--- src/rtl/dm_arbiter_if.sv ---
// Requester and data-memory signal bundle for dm_arbiter.
// The slave modport is the arbiter's view; master is the requester/memory side.
interface dm_arbiter_if #(
  parameter int ADDR_W = 32,
  parameter int DATA_W = 32
);
  logic              req0, req1;
  logic              we0, we1;
  logic [ADDR_W-1:0] addr0, addr1;
  logic [DATA_W-1:0] wd0, wd1;
  logic              gnt0, gnt1;
  logic              done0, done1;
  logic              err0, err1;
  logic [DATA_W-1:0] rdata;
  logic [ADDR_W-1:0] mem_addr;
  logic [DATA_W-1:0] mem_wd;
  logic              mem_we;
  logic [DATA_W-1:0] mem_rdata;
  logic              busy;

  modport slave (
    input  req0, req1, we0, we1, addr0, addr1, wd0, wd1, mem_rdata,
    output gnt0, gnt1, done0, done1, err0, err1, rdata,
           mem_addr, mem_wd, mem_we, busy
  );

  modport master (
    output req0, req1, we0, we1, addr0, addr1, wd0, wd1, mem_rdata,
    input  gnt0, gnt1, done0, done1, err0, err1, rdata,
           mem_addr, mem_wd, mem_we, busy
  );
endinterface

--- src/rtl/dm_arbiter.sv ---
// Two-port arbiter for the shared data memory: IDLE -> ACCESS -> RESP per transaction.
// Define DM_ARB_RR_EN for round-robin tie-breaking; otherwise port 0 wins ties.
module dm_arbiter #(
  parameter int ADDR_W = 32,
  parameter int DATA_W = 32
) (
  input  logic         clk,
  input  logic         rst_n,
  dm_arbiter_if.slave  bus
);

  typedef enum logic [1:0] {IDLE, ACCESS, RESP} state_t;

  typedef struct packed {
    logic              we;
    logic [ADDR_W-1:0] addr;
    logic [DATA_W-1:0] wd;
  } txn_t;

  state_t            state_q, state_d;
  logic              win_q, win_d;
  txn_t              txn_q, txn_d;
  logic [DATA_W-1:0] rdata_q, rdata_d;
  logic              any_req, pick;
  logic              in_acc, in_resp, misal;

`ifdef DM_ARB_RR_EN
  logic last_q, last_d;

  // On a tie, port 1 wins only if port 0 took the previous grant.
  always_comb begin
    pick = bus.req1 & (~bus.req0 | ~last_q);
  end
`else
  always_comb begin
    pick = ~bus.req0;
  end
`endif

  always_comb begin
    any_req = bus.req0 | bus.req1;
    state_d = state_q;
    win_d   = win_q;
    txn_d   = txn_q;
    rdata_d = rdata_q;
`ifdef DM_ARB_RR_EN
    last_d  = last_q;
`endif
    case (state_q)
      ACCESS: begin
        state_d = RESP;
        if (!txn_q.we) rdata_d = bus.mem_rdata;
      end
      default: begin
        // IDLE and RESP both arbitrate, giving back-to-back transactions.
        if (any_req) begin
          state_d = ACCESS;
          win_d   = pick;
          txn_d   = pick ? '{we: bus.we1, addr: bus.addr1, wd: bus.wd1}
                         : '{we: bus.we0, addr: bus.addr0, wd: bus.wd0};
`ifdef DM_ARB_RR_EN
          last_d  = pick;
`endif
        end else begin
          state_d = IDLE;
        end
      end
    endcase
  end

  always_ff @(posedge clk or negedge rst_n) begin
    if (!rst_n) begin
      state_q <= IDLE;
      win_q   <= 1'b0;
      txn_q   <= '0;
      rdata_q <= '0;
`ifdef DM_ARB_RR_EN
      last_q  <= 1'b1;
`endif
    end else begin
      state_q <= state_d;
      win_q   <= win_d;
      txn_q   <= txn_d;
      rdata_q <= rdata_d;
`ifdef DM_ARB_RR_EN
      last_q  <= last_d;
`endif
    end
  end

  // Outputs decode straight from flops, so async reset clears mem_we at once.
  always_comb begin
    in_acc  = (state_q == ACCESS);
    in_resp = (state_q == RESP);
    misal   = (txn_q.addr[1:0] != 2'b00);
  end

  assign bus.gnt0     = in_acc & ~win_q;
  assign bus.gnt1     = in_acc &  win_q;
  assign bus.done0    = in_resp & ~win_q;
  assign bus.done1    = in_resp &  win_q;
  assign bus.err0     = in_resp & ~win_q & txn_q.we & misal;
  assign bus.err1     = in_resp &  win_q & txn_q.we & misal;
  assign bus.rdata    = rdata_q;
  assign bus.mem_addr = in_acc ? txn_q.addr : '0;
  assign bus.mem_wd   = in_acc ? txn_q.wd : '0;
  assign bus.mem_we   = in_acc & txn_q.we & ~misal;
  assign bus.busy     = (state_q != IDLE);

endmodule

--- src/flat_wrapper.sv ---
// flat-port wrapper written by rule: the top's interface ports become plain ports
module dm_arbiter_flat 
#(
  parameter int ADDR_W = 32,
  parameter int DATA_W = 32
)
  (clk, rst_n, bus_req0, bus_req1, bus_we0, bus_we1, bus_addr0, bus_addr1, bus_wd0, bus_wd1, bus_mem_rdata, bus_gnt0, bus_gnt1, bus_done0, bus_done1, bus_err0, bus_err1, bus_rdata, bus_mem_addr, bus_mem_wd, bus_mem_we, bus_busy);
  dm_arbiter_if #(.ADDR_W(ADDR_W), .DATA_W(DATA_W)) bus_i ();
  input  logic clk;
  input  logic rst_n;
  input wire logic [$bits(bus_i.req0)-1:0] bus_req0;
  input wire logic [$bits(bus_i.req1)-1:0] bus_req1;
  input wire logic [$bits(bus_i.we0)-1:0] bus_we0;
  input wire logic [$bits(bus_i.we1)-1:0] bus_we1;
  input wire logic [$bits(bus_i.addr0)-1:0] bus_addr0;
  input wire logic [$bits(bus_i.addr1)-1:0] bus_addr1;
  input wire logic [$bits(bus_i.wd0)-1:0] bus_wd0;
  input wire logic [$bits(bus_i.wd1)-1:0] bus_wd1;
  input wire logic [$bits(bus_i.mem_rdata)-1:0] bus_mem_rdata;
  output wire logic [$bits(bus_i.gnt0)-1:0] bus_gnt0;
  output wire logic [$bits(bus_i.gnt1)-1:0] bus_gnt1;
  output wire logic [$bits(bus_i.done0)-1:0] bus_done0;
  output wire logic [$bits(bus_i.done1)-1:0] bus_done1;
  output wire logic [$bits(bus_i.err0)-1:0] bus_err0;
  output wire logic [$bits(bus_i.err1)-1:0] bus_err1;
  output wire logic [$bits(bus_i.rdata)-1:0] bus_rdata;
  output wire logic [$bits(bus_i.mem_addr)-1:0] bus_mem_addr;
  output wire logic [$bits(bus_i.mem_wd)-1:0] bus_mem_wd;
  output wire logic [$bits(bus_i.mem_we)-1:0] bus_mem_we;
  output wire logic [$bits(bus_i.busy)-1:0] bus_busy;
  assign bus_i.req0 = bus_req0;
  assign bus_i.req1 = bus_req1;
  assign bus_i.we0 = bus_we0;
  assign bus_i.we1 = bus_we1;
  assign bus_i.addr0 = bus_addr0;
  assign bus_i.addr1 = bus_addr1;
  assign bus_i.wd0 = bus_wd0;
  assign bus_i.wd1 = bus_wd1;
  assign bus_i.mem_rdata = bus_mem_rdata;
  assign bus_gnt0 = bus_i.gnt0;
  assign bus_gnt1 = bus_i.gnt1;
  assign bus_done0 = bus_i.done0;
  assign bus_done1 = bus_i.done1;
  assign bus_err0 = bus_i.err0;
  assign bus_err1 = bus_i.err1;
  assign bus_rdata = bus_i.rdata;
  assign bus_mem_addr = bus_i.mem_addr;
  assign bus_mem_wd = bus_i.mem_wd;
  assign bus_mem_we = bus_i.mem_we;
  assign bus_busy = bus_i.busy;
  dm_arbiter #(.ADDR_W(ADDR_W), .DATA_W(DATA_W)) u_core (.clk(clk), .rst_n(rst_n), .bus(bus_i));
endmodule
--- config.mk ---
export PLATFORM = ihp-sg13g2
export DESIGN_NAME = dm_arbiter_flat
export DESIGN_NICKNAME = d
export VERILOG_FILES = /design/src/rtl/dm_arbiter_if.sv /design/src/rtl/dm_arbiter.sv /design/src/flat_wrapper.sv
export SDC_FILE = /design/constraint.sdc
export NUM_CORES = 1
export LEC_CHECK = 0
export ABC_AREA = 1
export BUFFER_PORTS_ARGS = -buffer_cell sg13g2_buf_2
export CAP_MARGIN = 25
export CORE_MARGIN = 20
export CORE_UTILIZATION = 37
export CTS_CLUSTER_SIZE = 6
export DETAILED_ROUTE_END_ITERATION = 16
export GPL_TIMING_DRIVEN = 0
export PLACE_DENSITY_LB_ADDON = 0.08
export SLEW_MARGIN = 40
export SYNTH_ARGS = -nofsm -noshare
export SYNTH_HDL_FRONTEND = slang
export SYNTH_SLANG_ARGS = --single-unit
export TNS_END_PERCENT = 20
--- constraint.sdc ---
create_clock -name clk -period 1.3 [get_ports clk]
set_clock_uncertainty 0.2 [all_clocks]
set_input_delay 0.195 -clock clk [delete_from_list [all_inputs] [get_ports clk]]
set_output_delay 0.195 -clock clk [all_outputs]
set_load 0.005 [all_outputs]
* Word-level counts from Yosys, hierarchy flattened
Index checks and enable logic that the tools add are counted.
** Word-level totals
- Flip-flop bits (word level) :: 100
- Input bits :: 166
- Output and inout bits :: 104
- Word-level logic and storage cells :: 33
** Cells by class
- Reductions and logical operators :: 4
- Eq/ne operators :: 2
- Bitwise logic cells :: 16
- Multiplexer cells :: 5
** Operators with widths (count)
- 65-bit two-way mux :: 1
- 32-bit two-way mux :: 2
- 1-bit bitwise AND :: 10
- 1-bit NOT :: 5
- 2-bit AND reduction :: 2
- 2-bit nonzero test :: 2
- 2-bit by 1-bit equality test with 1-bit output, second input constant :: 1
- 2-bit equality test, second input constant :: 1
- 2-bit two-way mux :: 1
- 1-bit two-way mux :: 1
- 1-bit OR :: 1

* Longest topological paths before layout
Gate-level depths: netlist of the first run.
- Depth after elaboration :: 4
- Mapped depth :: 8
- Depth with buffers taken out :: 5

* Worst setup path after synthesis of the first run
OpenSTA, ideal clock, no wires.
- Path kind :: reg2out
- Start :: register u_core.state_q[1]
- End :: output bus_gnt0
- Slack :: 293 ps
- Path buffers :: 3
- Arrival :: 612 ps
- Required time :: 905 ps
- Cell stages (with the launch flop) :: 7
- Cells stage by stage :: dfrbpq_1 -> inv_4 -> nand2_2 -> buf_8 -> buf_4 -> buf_2 -> nor2_1
** Between the ends
- Longest elaborated chain between the ends :: 2
** RTL lines
- from (decl) :: line dm_arbiter.sv:20 : state_t state_q, state_d;
- from (signal assigned) :: line dm_arbiter.sv:81 : state_q <= state_d;
- 2-bit by 1-bit equality test with 1-bit output :: line dm_arbiter.sv:93 : in_acc = (state_q == ACCESS);
- 1-bit bitwise AND :: line dm_arbiter.sv:98 : assign bus.gnt0 = in_acc & ~win_q;
- to (decl) :: line flat_wrapper.sv:20 : output wire logic [$bits(bus_i.gnt0)-1:0] bus_gnt0;
Every way passes these cells.

* Worst setup path in the final report of the first run
- Start :: register u_core.state_q[1]
- End :: output bus_mem_addr[29]
** Between the ends
- Longest elaborated chain between the ends :: 2
** RTL lines
- 2-bit by 1-bit equality test with 1-bit output :: line dm_arbiter.sv:93
- 32-bit two-way mux :: line dm_arbiter.sv:105 : assign bus.mem_addr = in_acc ? txn_q.addr : '0;
- to (decl) :: line flat_wrapper.sv:27 : output wire logic [$bits(bus_i.mem_addr)-1:0] bus_mem_addr;
Every way passes these cells.

==> impl_metrics.env, run 1 <==
export IMPL_nNetsFinal=1403
export IMPL_antenna_found_initial=0
export IMPL_yosysWarningCount=1
export IMPL_ys_seq_area_share_pct=48.9
export IMPL_reg2reg_from="u_core.state_q[1]"
export IMPL_power_leakage_nw=734
export IMPL_powerDensity_mw_per_mm2=872
export IMPL_root_buffer="buf_8"
export IMPL_synth_cells=719
export IMPL_ir_worst_vdd_mv=19.3
export IMPL_tap_cells=0
export IMPL_rows=42
export IMPL_synth_cell_types=16
export IMPL_cts_buffer_depth=2
export IMPL_worst_r2r_cell_count=9
export IMPL_grt_max_degree=17
export IMPL_grt_pass1_vias=6563
export IMPL_wl_metal2_um=17000
export IMPL_start_util_pct=38.4
export IMPL_htreeDepth=4
export IMPL_drt_wirelength_per_cell_um=26.3
export IMPL_clock_sinks=100
export IMPL_cts_tree="done"
export IMPL_relSlewSlack_pct=90.0
export IMPL_worst_slew_pin_slew_ns=0.250
export IMPL_grt_pass1_wl_um=47700
export IMPL_area_growth_synth_to_final_pct=71.2
export IMPL_dp_hpwl_um=23100
export IMPL_final_common_cell="nand2_1"
export IMPL_place_area_mm2=0.0129
export IMPL_vias=6267
export IMPL_clock_fmax_mhz=671
export IMPL_gp_congestion=0.588
export IMPL_clock_latency_ns=0.30
export IMPL_design_area_mm2=0.0171
export IMPL_r2r_end="u_core.bus.rdata[16]"
export IMPL_overflow=0
export IMPL_rsz0062_at_grt="true"
export IMPL_ys_ff_latch=100
export IMPL_core_area_mm2=0.0261
export IMPL_fin_cells=1247
export IMPL_syn_num_nets=885
export IMPL_metal4_length_um=1180
export IMPL_top_layer="Metal4"
export IMPL_hold_viol=0
export IMPL_cts_buffers=17
export IMPL_reg2reg_slack_ns=0.03
export IMPL_place_ws_ns=-0.332
export IMPL_criticalPathCategory="reg -> out"
export IMPL_layout_common_cells="455 x nand2_1, 286 x buf_2, 163 x dlygate4sd3_1, 98 x dfrbpq_1, 47 x nor2b_1"
export IMPL_dr_first_iter_drc_count=295
export IMPL_drc=0
export IMPL_endpoint_kind="output pin"
export IMPL_fin_crit_sh_pct=115
export IMPL_drv_fanout=1
export IMPL_vias_per_cell=5.03
export IMPL_place_inst=1047
export IMPL_grt_usage_pct=10.3
export IMPL_setup_viol=65
export IMPL_hp_start="bus_req1"
export IMPL_max_cap_violations=0
export IMPL_diodes=0
export IMPL_first_pass_iters=4
export IMPL_die_area_mm2=0.0418
export IMPL_clk_pin_slew_worst_paths_ns=0.03
export IMPL_dieHeight_um=205
export IMPL_metal3WireLength_um=14600
export IMPL_status="complete, but fails checks"
export IMPL_arrival_ns=1.10
export IMPL_port_buffer_count=268
export IMPL_ant_nets=0
export IMPL_drv_slew=0
export IMPL_ioPinCount=270
export IMPL_startpoint="u_core.state_q[1]"
export IMPL_fin_crit_ns=1.49
export IMPL_wl_um=32800
export IMPL_cp_max_fo=8
export IMPL_drive_gt1_share_pct=33.7
export IMPL_cp_start_kind="flop"
export IMPL_holdPathEnd="u_core.state_q[0]"
export IMPL_postSynthAreaPerCell_um2=13.9
export IMPL_required_ns=0.90
export IMPL_die_w_um=205
export IMPL_min_path_cells=4
export IMPL_hold_path_class="in -> reg"
export IMPL_fin_ws_ns=-0.191
export IMPL_violations="max-fanout violations, negative setup slack"
export IMPL_syn_area_mm2=0.0100
[cell families (layout without fill, tap and decap cells)]
| family | count (synthesis) | in the layout | synth area share [%] |
|---|---|---|---|
| and+or+nand+nor | 568 | 568 | 43.7 |
| DFF | 100 | 100 | 48.9 |
| AOI/OAI and AO/OA | 2 | 2 | 0.181 |
| buffers and inverters | 49 | 577 | 7.19 |
[cells in the mapped netlist]
library cell,count,area (um^2)
nand2_2,33,359
inv_4,2,21.8
nor4_1,1,10.9
buf_2,15,136
nand2_1,459,3330
nor2b_1,66,599
nor2_2,3,32.7
o21ai_1,1,9.07
buf_8,17,401
a21oi_1,1,9.07
inv_1,3,16.3
dfrbpq_1,100,4900
buf_4,8,116
buf_1,3,21.8
nor2_1,6,43.5
inv_2,1,7.26
[repair_timing]
item | 4_1_cts | 5_1_grt
pin swaps | 0 | 5
hold buffers | 163 | 0
resized for setup | 65 | 45
hold endpoints to repair | 98 | 0
setup buffers | 7 | 1
endpoints found under the setup margin | 133 | 140
[flip-flops by register name, summed over array words and instances (netlist names)]
name,count
u_core.win_q,1
u_core.bus.rdata,32
u_core.state_q,2
u_core.txn_q,65
[power breakdown]
group | internal [mW] | total (mW) | switching [mW]
logic | 3.19 | 5.41 | 2.22
clock network | 1.87 | 2.83 | 0.962
registers | 6.24 | 6.72 | 0.476
[per-stage QoR]
stage / setup TNS, ns / util [%] / power (mW) / hold slack [ns]
floorplan: 0 / - / 8.91 / 0.0681
global placement: -64.27 / 47.8 / 10.6 / 0.0781
detailed placement: -24.72 / 49.4 / 10.8 / 0.0812
CTS: -9.81 / 64.6 / 14.6 / 0.0193
global route: -13.48 / 65.8 / 15.7 / 0.0366
finish: -7.90 / 65.8 / 15.0 / 0.0260
[area by class of cell]
| cell class | count | area (um^2) |
|---|---|---|
| clock buffers | 17 | 749 |
| clock inverters | 12 | 65.3 |
| inverters | 6 | 45.4 |
| multi-input cells | 570 | 4490 |
| flip-flops and latches | 100 | 4900 |
| repair buffers | 499 | 6080 |
| fillers | 1291 | 8910 |
| plain buffers | 43 | 815 |
[worst max path at each step]
| stage | cells after the start | endpoint |
|---|---|---|
| finish | 9 | bus_mem_addr[29] |
| global route | 9 | bus_mem_addr[6] |
| CTS | 9 | bus_mem_addr[8] |
| detailed placement | 9 | bus_mem_addr[11] |
| global placement | 1 | u_core.bus.rdata[18] |
| floorplan | 6 | bus_gnt0 |
[routing by layer]
metal	vias up	track usage, %
Metal1	3290	-
Metal2	2839	25.5
Metal3	138	16.2
Metal4	0	0.433
Metal5	-	0
[critical path, cell delays in order (launching register included)]
cell and delay, ns:
dfrbpq_2 0.19, inv_4 0.03, nand2_2 0.05, buf_8 0.09
buf_16 0.07, buf_16 0.08, buf_16 0.07, buf_16 0.08
nor2b_2 0.05, buf_2 0.09
Note: power is estimated with default switching activity, not from simulation.
==> inputs of run 2 (changes only) <==
--- a/config.mk
+++ b/config.mk
@@ -9,7 +9,7 @@
 export BUFFER_PORTS_ARGS = -buffer_cell sg13g2_buf_2
 export CAP_MARGIN = 25
 export CORE_MARGIN = 20
-export CORE_UTILIZATION = 37
+export CORE_UTILIZATION = 49
 export CTS_CLUSTER_SIZE = 6
 export DETAILED_ROUTE_END_ITERATION = 16
 export GPL_TIMING_DRIVEN = 0
==> impl_metrics.env, run 2 (synthesis results as in run 1) <==
export IMPL_crit_chain="inv_4 > nand2_2 > buf_8 > buf_16 > buf_16 > buf_16 > buf_16 > nor2b_2 > buf_2"
export IMPL_required_ns=0.90
export IMPL_reg2reg_from="u_core.state_q[1]"
export IMPL_regMostFlops="u_core.txn_q"
export IMPL_overflow=0
export IMPL_cts_buffer_depth=2
export IMPL_top_layer="Metal4"
export IMPL_swShare_pct=25.5
export IMPL_startpoint="u_core.state_q[1]"
export IMPL_cp_slowest_cell="dfrbpq_2"
export IMPL_whs_ns=0.0752
export IMPL_vias=6743
export IMPL_antenna_found_initial=0
export IMPL_ant_nets=0
export IMPL_largest_register_ffs=65
export IMPL_powerDensity_mw_per_mm2=882
export IMPL_grt_pass1_wl_um=50900
export IMPL_arrival_ns=1.09
export IMPL_crit_top_cell="buf_16"
export IMPL_fin_setup_tns_ns=-7.92
export IMPL_first_pass_iters=4
export IMPL_cts_tree="done"
export IMPL_htreeDepth=4
export IMPL_hold_path_class="in -> reg"
export IMPL_comb_power_share_pct=35.9
export IMPL_cp_start_kind="flop"
export IMPL_ioPinCount=270
export IMPL_hold_viol=0
export IMPL_r2r_end="u_core.bus.rdata[17]"
export IMPL_max_cap_violations=0
export IMPL_drv_fanout=1
export IMPL_internal_power_mw=11.2
export IMPL_metal4_length_um=2160
export IMPL_layout_common_cells="457 x nand2_1, 289 x buf_2, 163 x dlygate4sd3_1, 98 x dfrbpq_1, 42 x nor2b_1"
export IMPL_gp_congestion=0.604
export IMPL_critical_path_top_delay_family="buffers and inverters"
export IMPL_die_area_mm2=0.0335
export IMPL_clkPwrFrac_pct=19.0
export IMPL_pwr_share_seq_pct=45.1
export IMPL_port_buffer_count=268
export IMPL_p_sw_mw=3.84
export IMPL_vias_per_cell=5.41
export IMPL_criticalPathCategory="reg -> out"
export IMPL_drv_slew=0
export IMPL_min_path_cells=7
export IMPL_clock_fmax_mhz=672
export IMPL_drc=0
export IMPL_grt_pass1_vias=6723
export IMPL_worst_r2r_cell_count=9
export IMPL_worst_slew_pin_slew_ns=0.260
export IMPL_nNetsFinal=1402
export IMPL_place_ws_ns=-0.244
export IMPL_cts_buffers=17
export IMPL_clock_sinks=100
export IMPL_start_util_pct=50.2
export IMPL_fin_ws_ns=-0.189
export IMPL_tap_cells=0
export IMPL_dr_first_iter_drc_count=494
export IMPL_diodes=0
export IMPL_critPathBufInv=7
export IMPL_rsz0062_at_grt="true"
export IMPL_setup_viol=67
export IMPL_wl_metal2_um=18400
export IMPL_metal3WireLength_um=14900
export IMPL_reg2reg_slack_ns=0.01
export IMPL_clock_latency_ns=0.29
export IMPL_endpoint="bus_mem_addr[12]"
export IMPL_cp_depth=9
export IMPL_cp_max_fo=8
export IMPL_endpoint_kind="output pin"
export IMPL_dieHeight_um=183
export IMPL_status="complete, but fails checks"
export IMPL_wl_um=35400
export IMPL_area_growth_synth_to_final_pct=70.1
export IMPL_drive_gt1_share_pct=34.2
export IMPL_core_area_mm2=0.0199
export IMPL_drt_wirelength_per_cell_um=28.4
export IMPL_root_buffer="buf_8"
export IMPL_clk_pin_slew_worst_paths_ns=0.03
export IMPL_ir_worst_vdd_mv=38.8
export IMPL_final_common_cell="nand2_1"
export IMPL_fin_crit_sh_pct=115
export IMPL_critical_path_max_stage_delay_ns=0.19
export IMPL_dp_hpwl_um=22200
export IMPL_power_leakage_nw=383
export IMPL_relSlewSlack_pct=89.6
export IMPL_violations="max-fanout violations, negative setup slack"
export IMPL_rows=37
export IMPL_grt_usage_pct=13.6
export IMPL_fin_crit_ns=1.49
export IMPL_grt_max_degree=17
export IMPL_die_w_um=183
[run 2: cell types whose count changed in the layout (fill, tap and decap cells not counted), sizes merged]
cell / before / now
buf: 396 / 395
[run 2: layout make-up]
class                      count  area, um^2
buffer                        43         816
multi-input combinational    570        4510
inverter                       6        45.4
timing repair buffer         498        5940
clock buffer                  17         749
fill                         670        2910
sequential                   100        4900
clock inverter                12        65.3
[run 2: power groups by stage]
stage               combinational, mW  clock (mW)  sequential, mW
CTS                              4.98        2.85            6.71
global placement                 3.81           0            6.70
floorplan                        2.26           0            6.64
detailed placement               4.04           0            6.73
finish                           5.39        2.85            6.78
global route                     5.79        2.97            6.87
[run 2: tightest hold or removal path, cell delays in order]
cell,delay (ns)
buf_8,0.06
inv_4,0.03
buf_2,0.08
nand2_1,0.03
nand2_1,0.04
nand2_1,0.04
nand2_1,0.04
[run 2: timing repair]
item	in CTS	in global routing
hold endpoints to repair	98	0
setup endpoints to repair	133	136
setup buffers	6	2
pin swaps	0	2
resized for setup	65	40
hold buffers	163	0
[run 2: per-stage QoR]
stage	area (um^2)	power, mW	std cells	util (%)
after global placement	12400	10.5	987	62.4
final	17000	15.0	1246	85.4
after CTS	16800	14.5	1244	84.4
after detailed placement	12900	10.8	1046	64.6
after floorplan	10000	8.91	719	-
after global routing	17000	15.6	1246	85.4
[run 2: how the worst min path moves through the flow]
stage,slack (ns),end,start
6_report,0.08,u_core.txn_q[34],bus_req0
5_1_grt,0.11,u_core.txn_q[8],u_core.txn_q[8]
4_1_cts,0.06,u_core.txn_q[34],bus_req0
3_5_place_dp,0.08,u_core.txn_q[18],u_core.txn_q[18]
3_3_place_gp,0.08,u_core.txn_q[55],u_core.txn_q[55]
2_1_floorplan,0.07,u_core.txn_q[0],u_core.txn_q[0]
[run 2: routing by layer]
| layer | up-vias | GRT usage, % |
|---|---|---|
| Metal5 | - | 0 |
| Metal4 | 0 | 0.890 |
| Metal3 | 291 | 20.0 |
| Metal2 | 3174 | 35.7 |
| Metal1 | 3278 | - |
==> inputs of run 3 (changes only) <==
==> constraint.sdc (replaced) <==
create_clock -name clk -period 1.3 [get_ports clk]
set_clock_uncertainty 0.2 [all_clocks]
set_input_delay 0.195 -clock clk [delete_from_list [all_inputs] [get_ports clk]]
set_output_delay 0.195 -clock clk [all_outputs]
set_load 0.02 [all_outputs]
==> impl_metrics.env, run 3 (synthesis results as in run 1) <==
export IMPL_status="complete, but fails checks"
export IMPL_violations="max-fanout violations, negative setup slack"
export IMPL_min_path_cells=7
export IMPL_drive_gt1_share_pct=33.9
export IMPL_hp_start="bus_req0"
export IMPL_post_route_util_pct=86.4
export IMPL_drv_fanout=1
export IMPL_vias=6764
export IMPL_grt_pass1_wl_um=51200
export IMPL_clock_latency_ns=0.29
export IMPL_dieHeight_um=183
export IMPL_ioPinCount=270
export IMPL_power_leakage_nw=384
export IMPL_htreeDepth=4
export IMPL_rsz0062_at_grt="true"
export IMPL_worst_slew_pin_slew_ns=0.257
export IMPL_relSlewSlack_pct=89.7
export IMPL_fin_crit_ns=1.52
export IMPL_regMostFlops="u_core.txn_q"
export IMPL_overflow=0
export IMPL_antenna_found_initial=0
export IMPL_worst_r2r_cell_count=11
export IMPL_required_ns=0.90
export IMPL_tap_cells=0
export IMPL_die_w_um=183
export IMPL_drt_wirelength_per_cell_um=28.6
export IMPL_place_inst=1046
export IMPL_ir_worst_vdd_mv=37.0
export IMPL_wl_um=35700
export IMPL_reg2reg_slack_ns=-0.01
export IMPL_cts_tree="done"
export IMPL_total_power_mw=15.8
export IMPL_drc=0
export IMPL_gp_congestion=0.604
export IMPL_port_buffer_count=268
export IMPL_place_ws_ns=-0.253
export IMPL_final_common_cell="nand2_1"
export IMPL_cts_buffer_depth=2
export IMPL_cp_max_fo=8
export IMPL_nNetsFinal=1402
export IMPL_holdPathEnd="u_core.txn_q[34]"
export IMPL_endpoint_kind="output pin"
export IMPL_clock_fmax_mhz=658
export IMPL_hold_viol=0
export IMPL_largest_register_ffs=65
export IMPL_grt_max_degree=17
export IMPL_fin_ws_ns=-0.219
export IMPL_setup_viol=70
export IMPL_layout_common_cells="458 x nand2_1, 271 x buf_2, 163 x dlygate4sd3_1, 98 x dfrbpq_1, 43 x nor2b_1"
export IMPL_cp_start_kind="flop"
export IMPL_dp_hpwl_um=22200
export IMPL_core_area_mm2=0.0199
export IMPL_arrival_ns=1.12
export IMPL_fin_cells=1246
export IMPL_place_area_mm2=0.0129
export IMPL_root_buffer="buf_8"
export IMPL_area_growth_synth_to_final_pct=72.0
export IMPL_vias_per_cell=5.43
export IMPL_clock_sinks=100
export IMPL_start_util_pct=50.2
export IMPL_reg2reg_from="u_core.state_q[1]"
export IMPL_r2r_end="u_core.txn_q[58]"
export IMPL_design_area_mm2=0.0172
export IMPL_diodes=0
export IMPL_fillers=642
export IMPL_first_pass_iters=6
export IMPL_hold_path_class="in -> reg"
export IMPL_ant_nets=0
export IMPL_max_cap_violations=0
export IMPL_criticalPathCategory="reg -> out"
export IMPL_fin_crit_sh_pct=117
export IMPL_die_area_mm2=0.0335
export IMPL_cts_buffers=17
export IMPL_dr_first_iter_drc_count=533
export IMPL_clk_pin_slew_worst_paths_ns=0.03
export IMPL_fin_setup_tns_ns=-9.46
export IMPL_grt_pass1_vias=6767
export IMPL_grt_usage_pct=13.7
export IMPL_drv_slew=0
export IMPL_rows=37
export IMPL_whs_ns=0.0790
export IMPL_powerDensity_mw_per_mm2=916
run 3: layout make-up:
class                   instances  area [um^2]  area share (%)
repair buffers                498         6150            35.7
flip-flops and latches        100         4900            28.5
multi-input cells             570         4500            26.1
plain buffers                  43          815            4.73
clock buffers                  17          749            4.35
clock inverters                12         65.3           0.379
inverters                       6         45.4           0.263
run 3: worst max path at each step:
stage,to,slack (ns),start,cells after the start
after floorplan,bus_mem_we,0.16,u_core.state_q[1],5
after global placement,u_core.bus.rdata[2],-0.62,rst_n,1
after detailed placement,bus_mem_addr[30],-0.25,u_core.state_q[1],9
after CTS,bus_mem_addr[3],-0.23,u_core.state_q[1],9
after global routing,bus_mem_addr[26],-0.27,u_core.state_q[1],9
final,bus_mem_addr[26],-0.22,u_core.state_q[1],9
run 3: timing repair:
| action | CTS | global route |
|---|---|---|
| gates resized for setup | 67 | 55 |
| endpoints found under the hold margin | 98 | 0 |
| pin swaps | 0 | 2 |
| hold buffers | 163 | 0 |
| endpoints found under the setup margin | 133 | 125 |
| setup buffers | 5 | 3 |
run 3: metal layers:
metal | track usage (%) | routed length, um | vias up
Metal3 | 19.8 | 14700 | 302
Metal1 | - | - | 3281
Metal5 | 0.0838 | 74 | -
Metal2 | 35.9 | 18600 | 3177
Metal4 | 1.16 | 2240 | 4
run 3: critical path, stage by stage, from the launching register on:
cell      delay (ns)
dfrbpq_2        0.19
inv_4           0.03
nand2_2         0.05
buf_8           0.09
buf_16          0.07
buf_16          0.08
buf_16          0.07
buf_16          0.08
nor2b_1         0.06
buf_2           0.12
run 3: where the power goes:
group	internal [mW]	switching (mW)
Combinational	3.23	2.94
Clock	1.87	0.973
Sequential	6.25	0.536
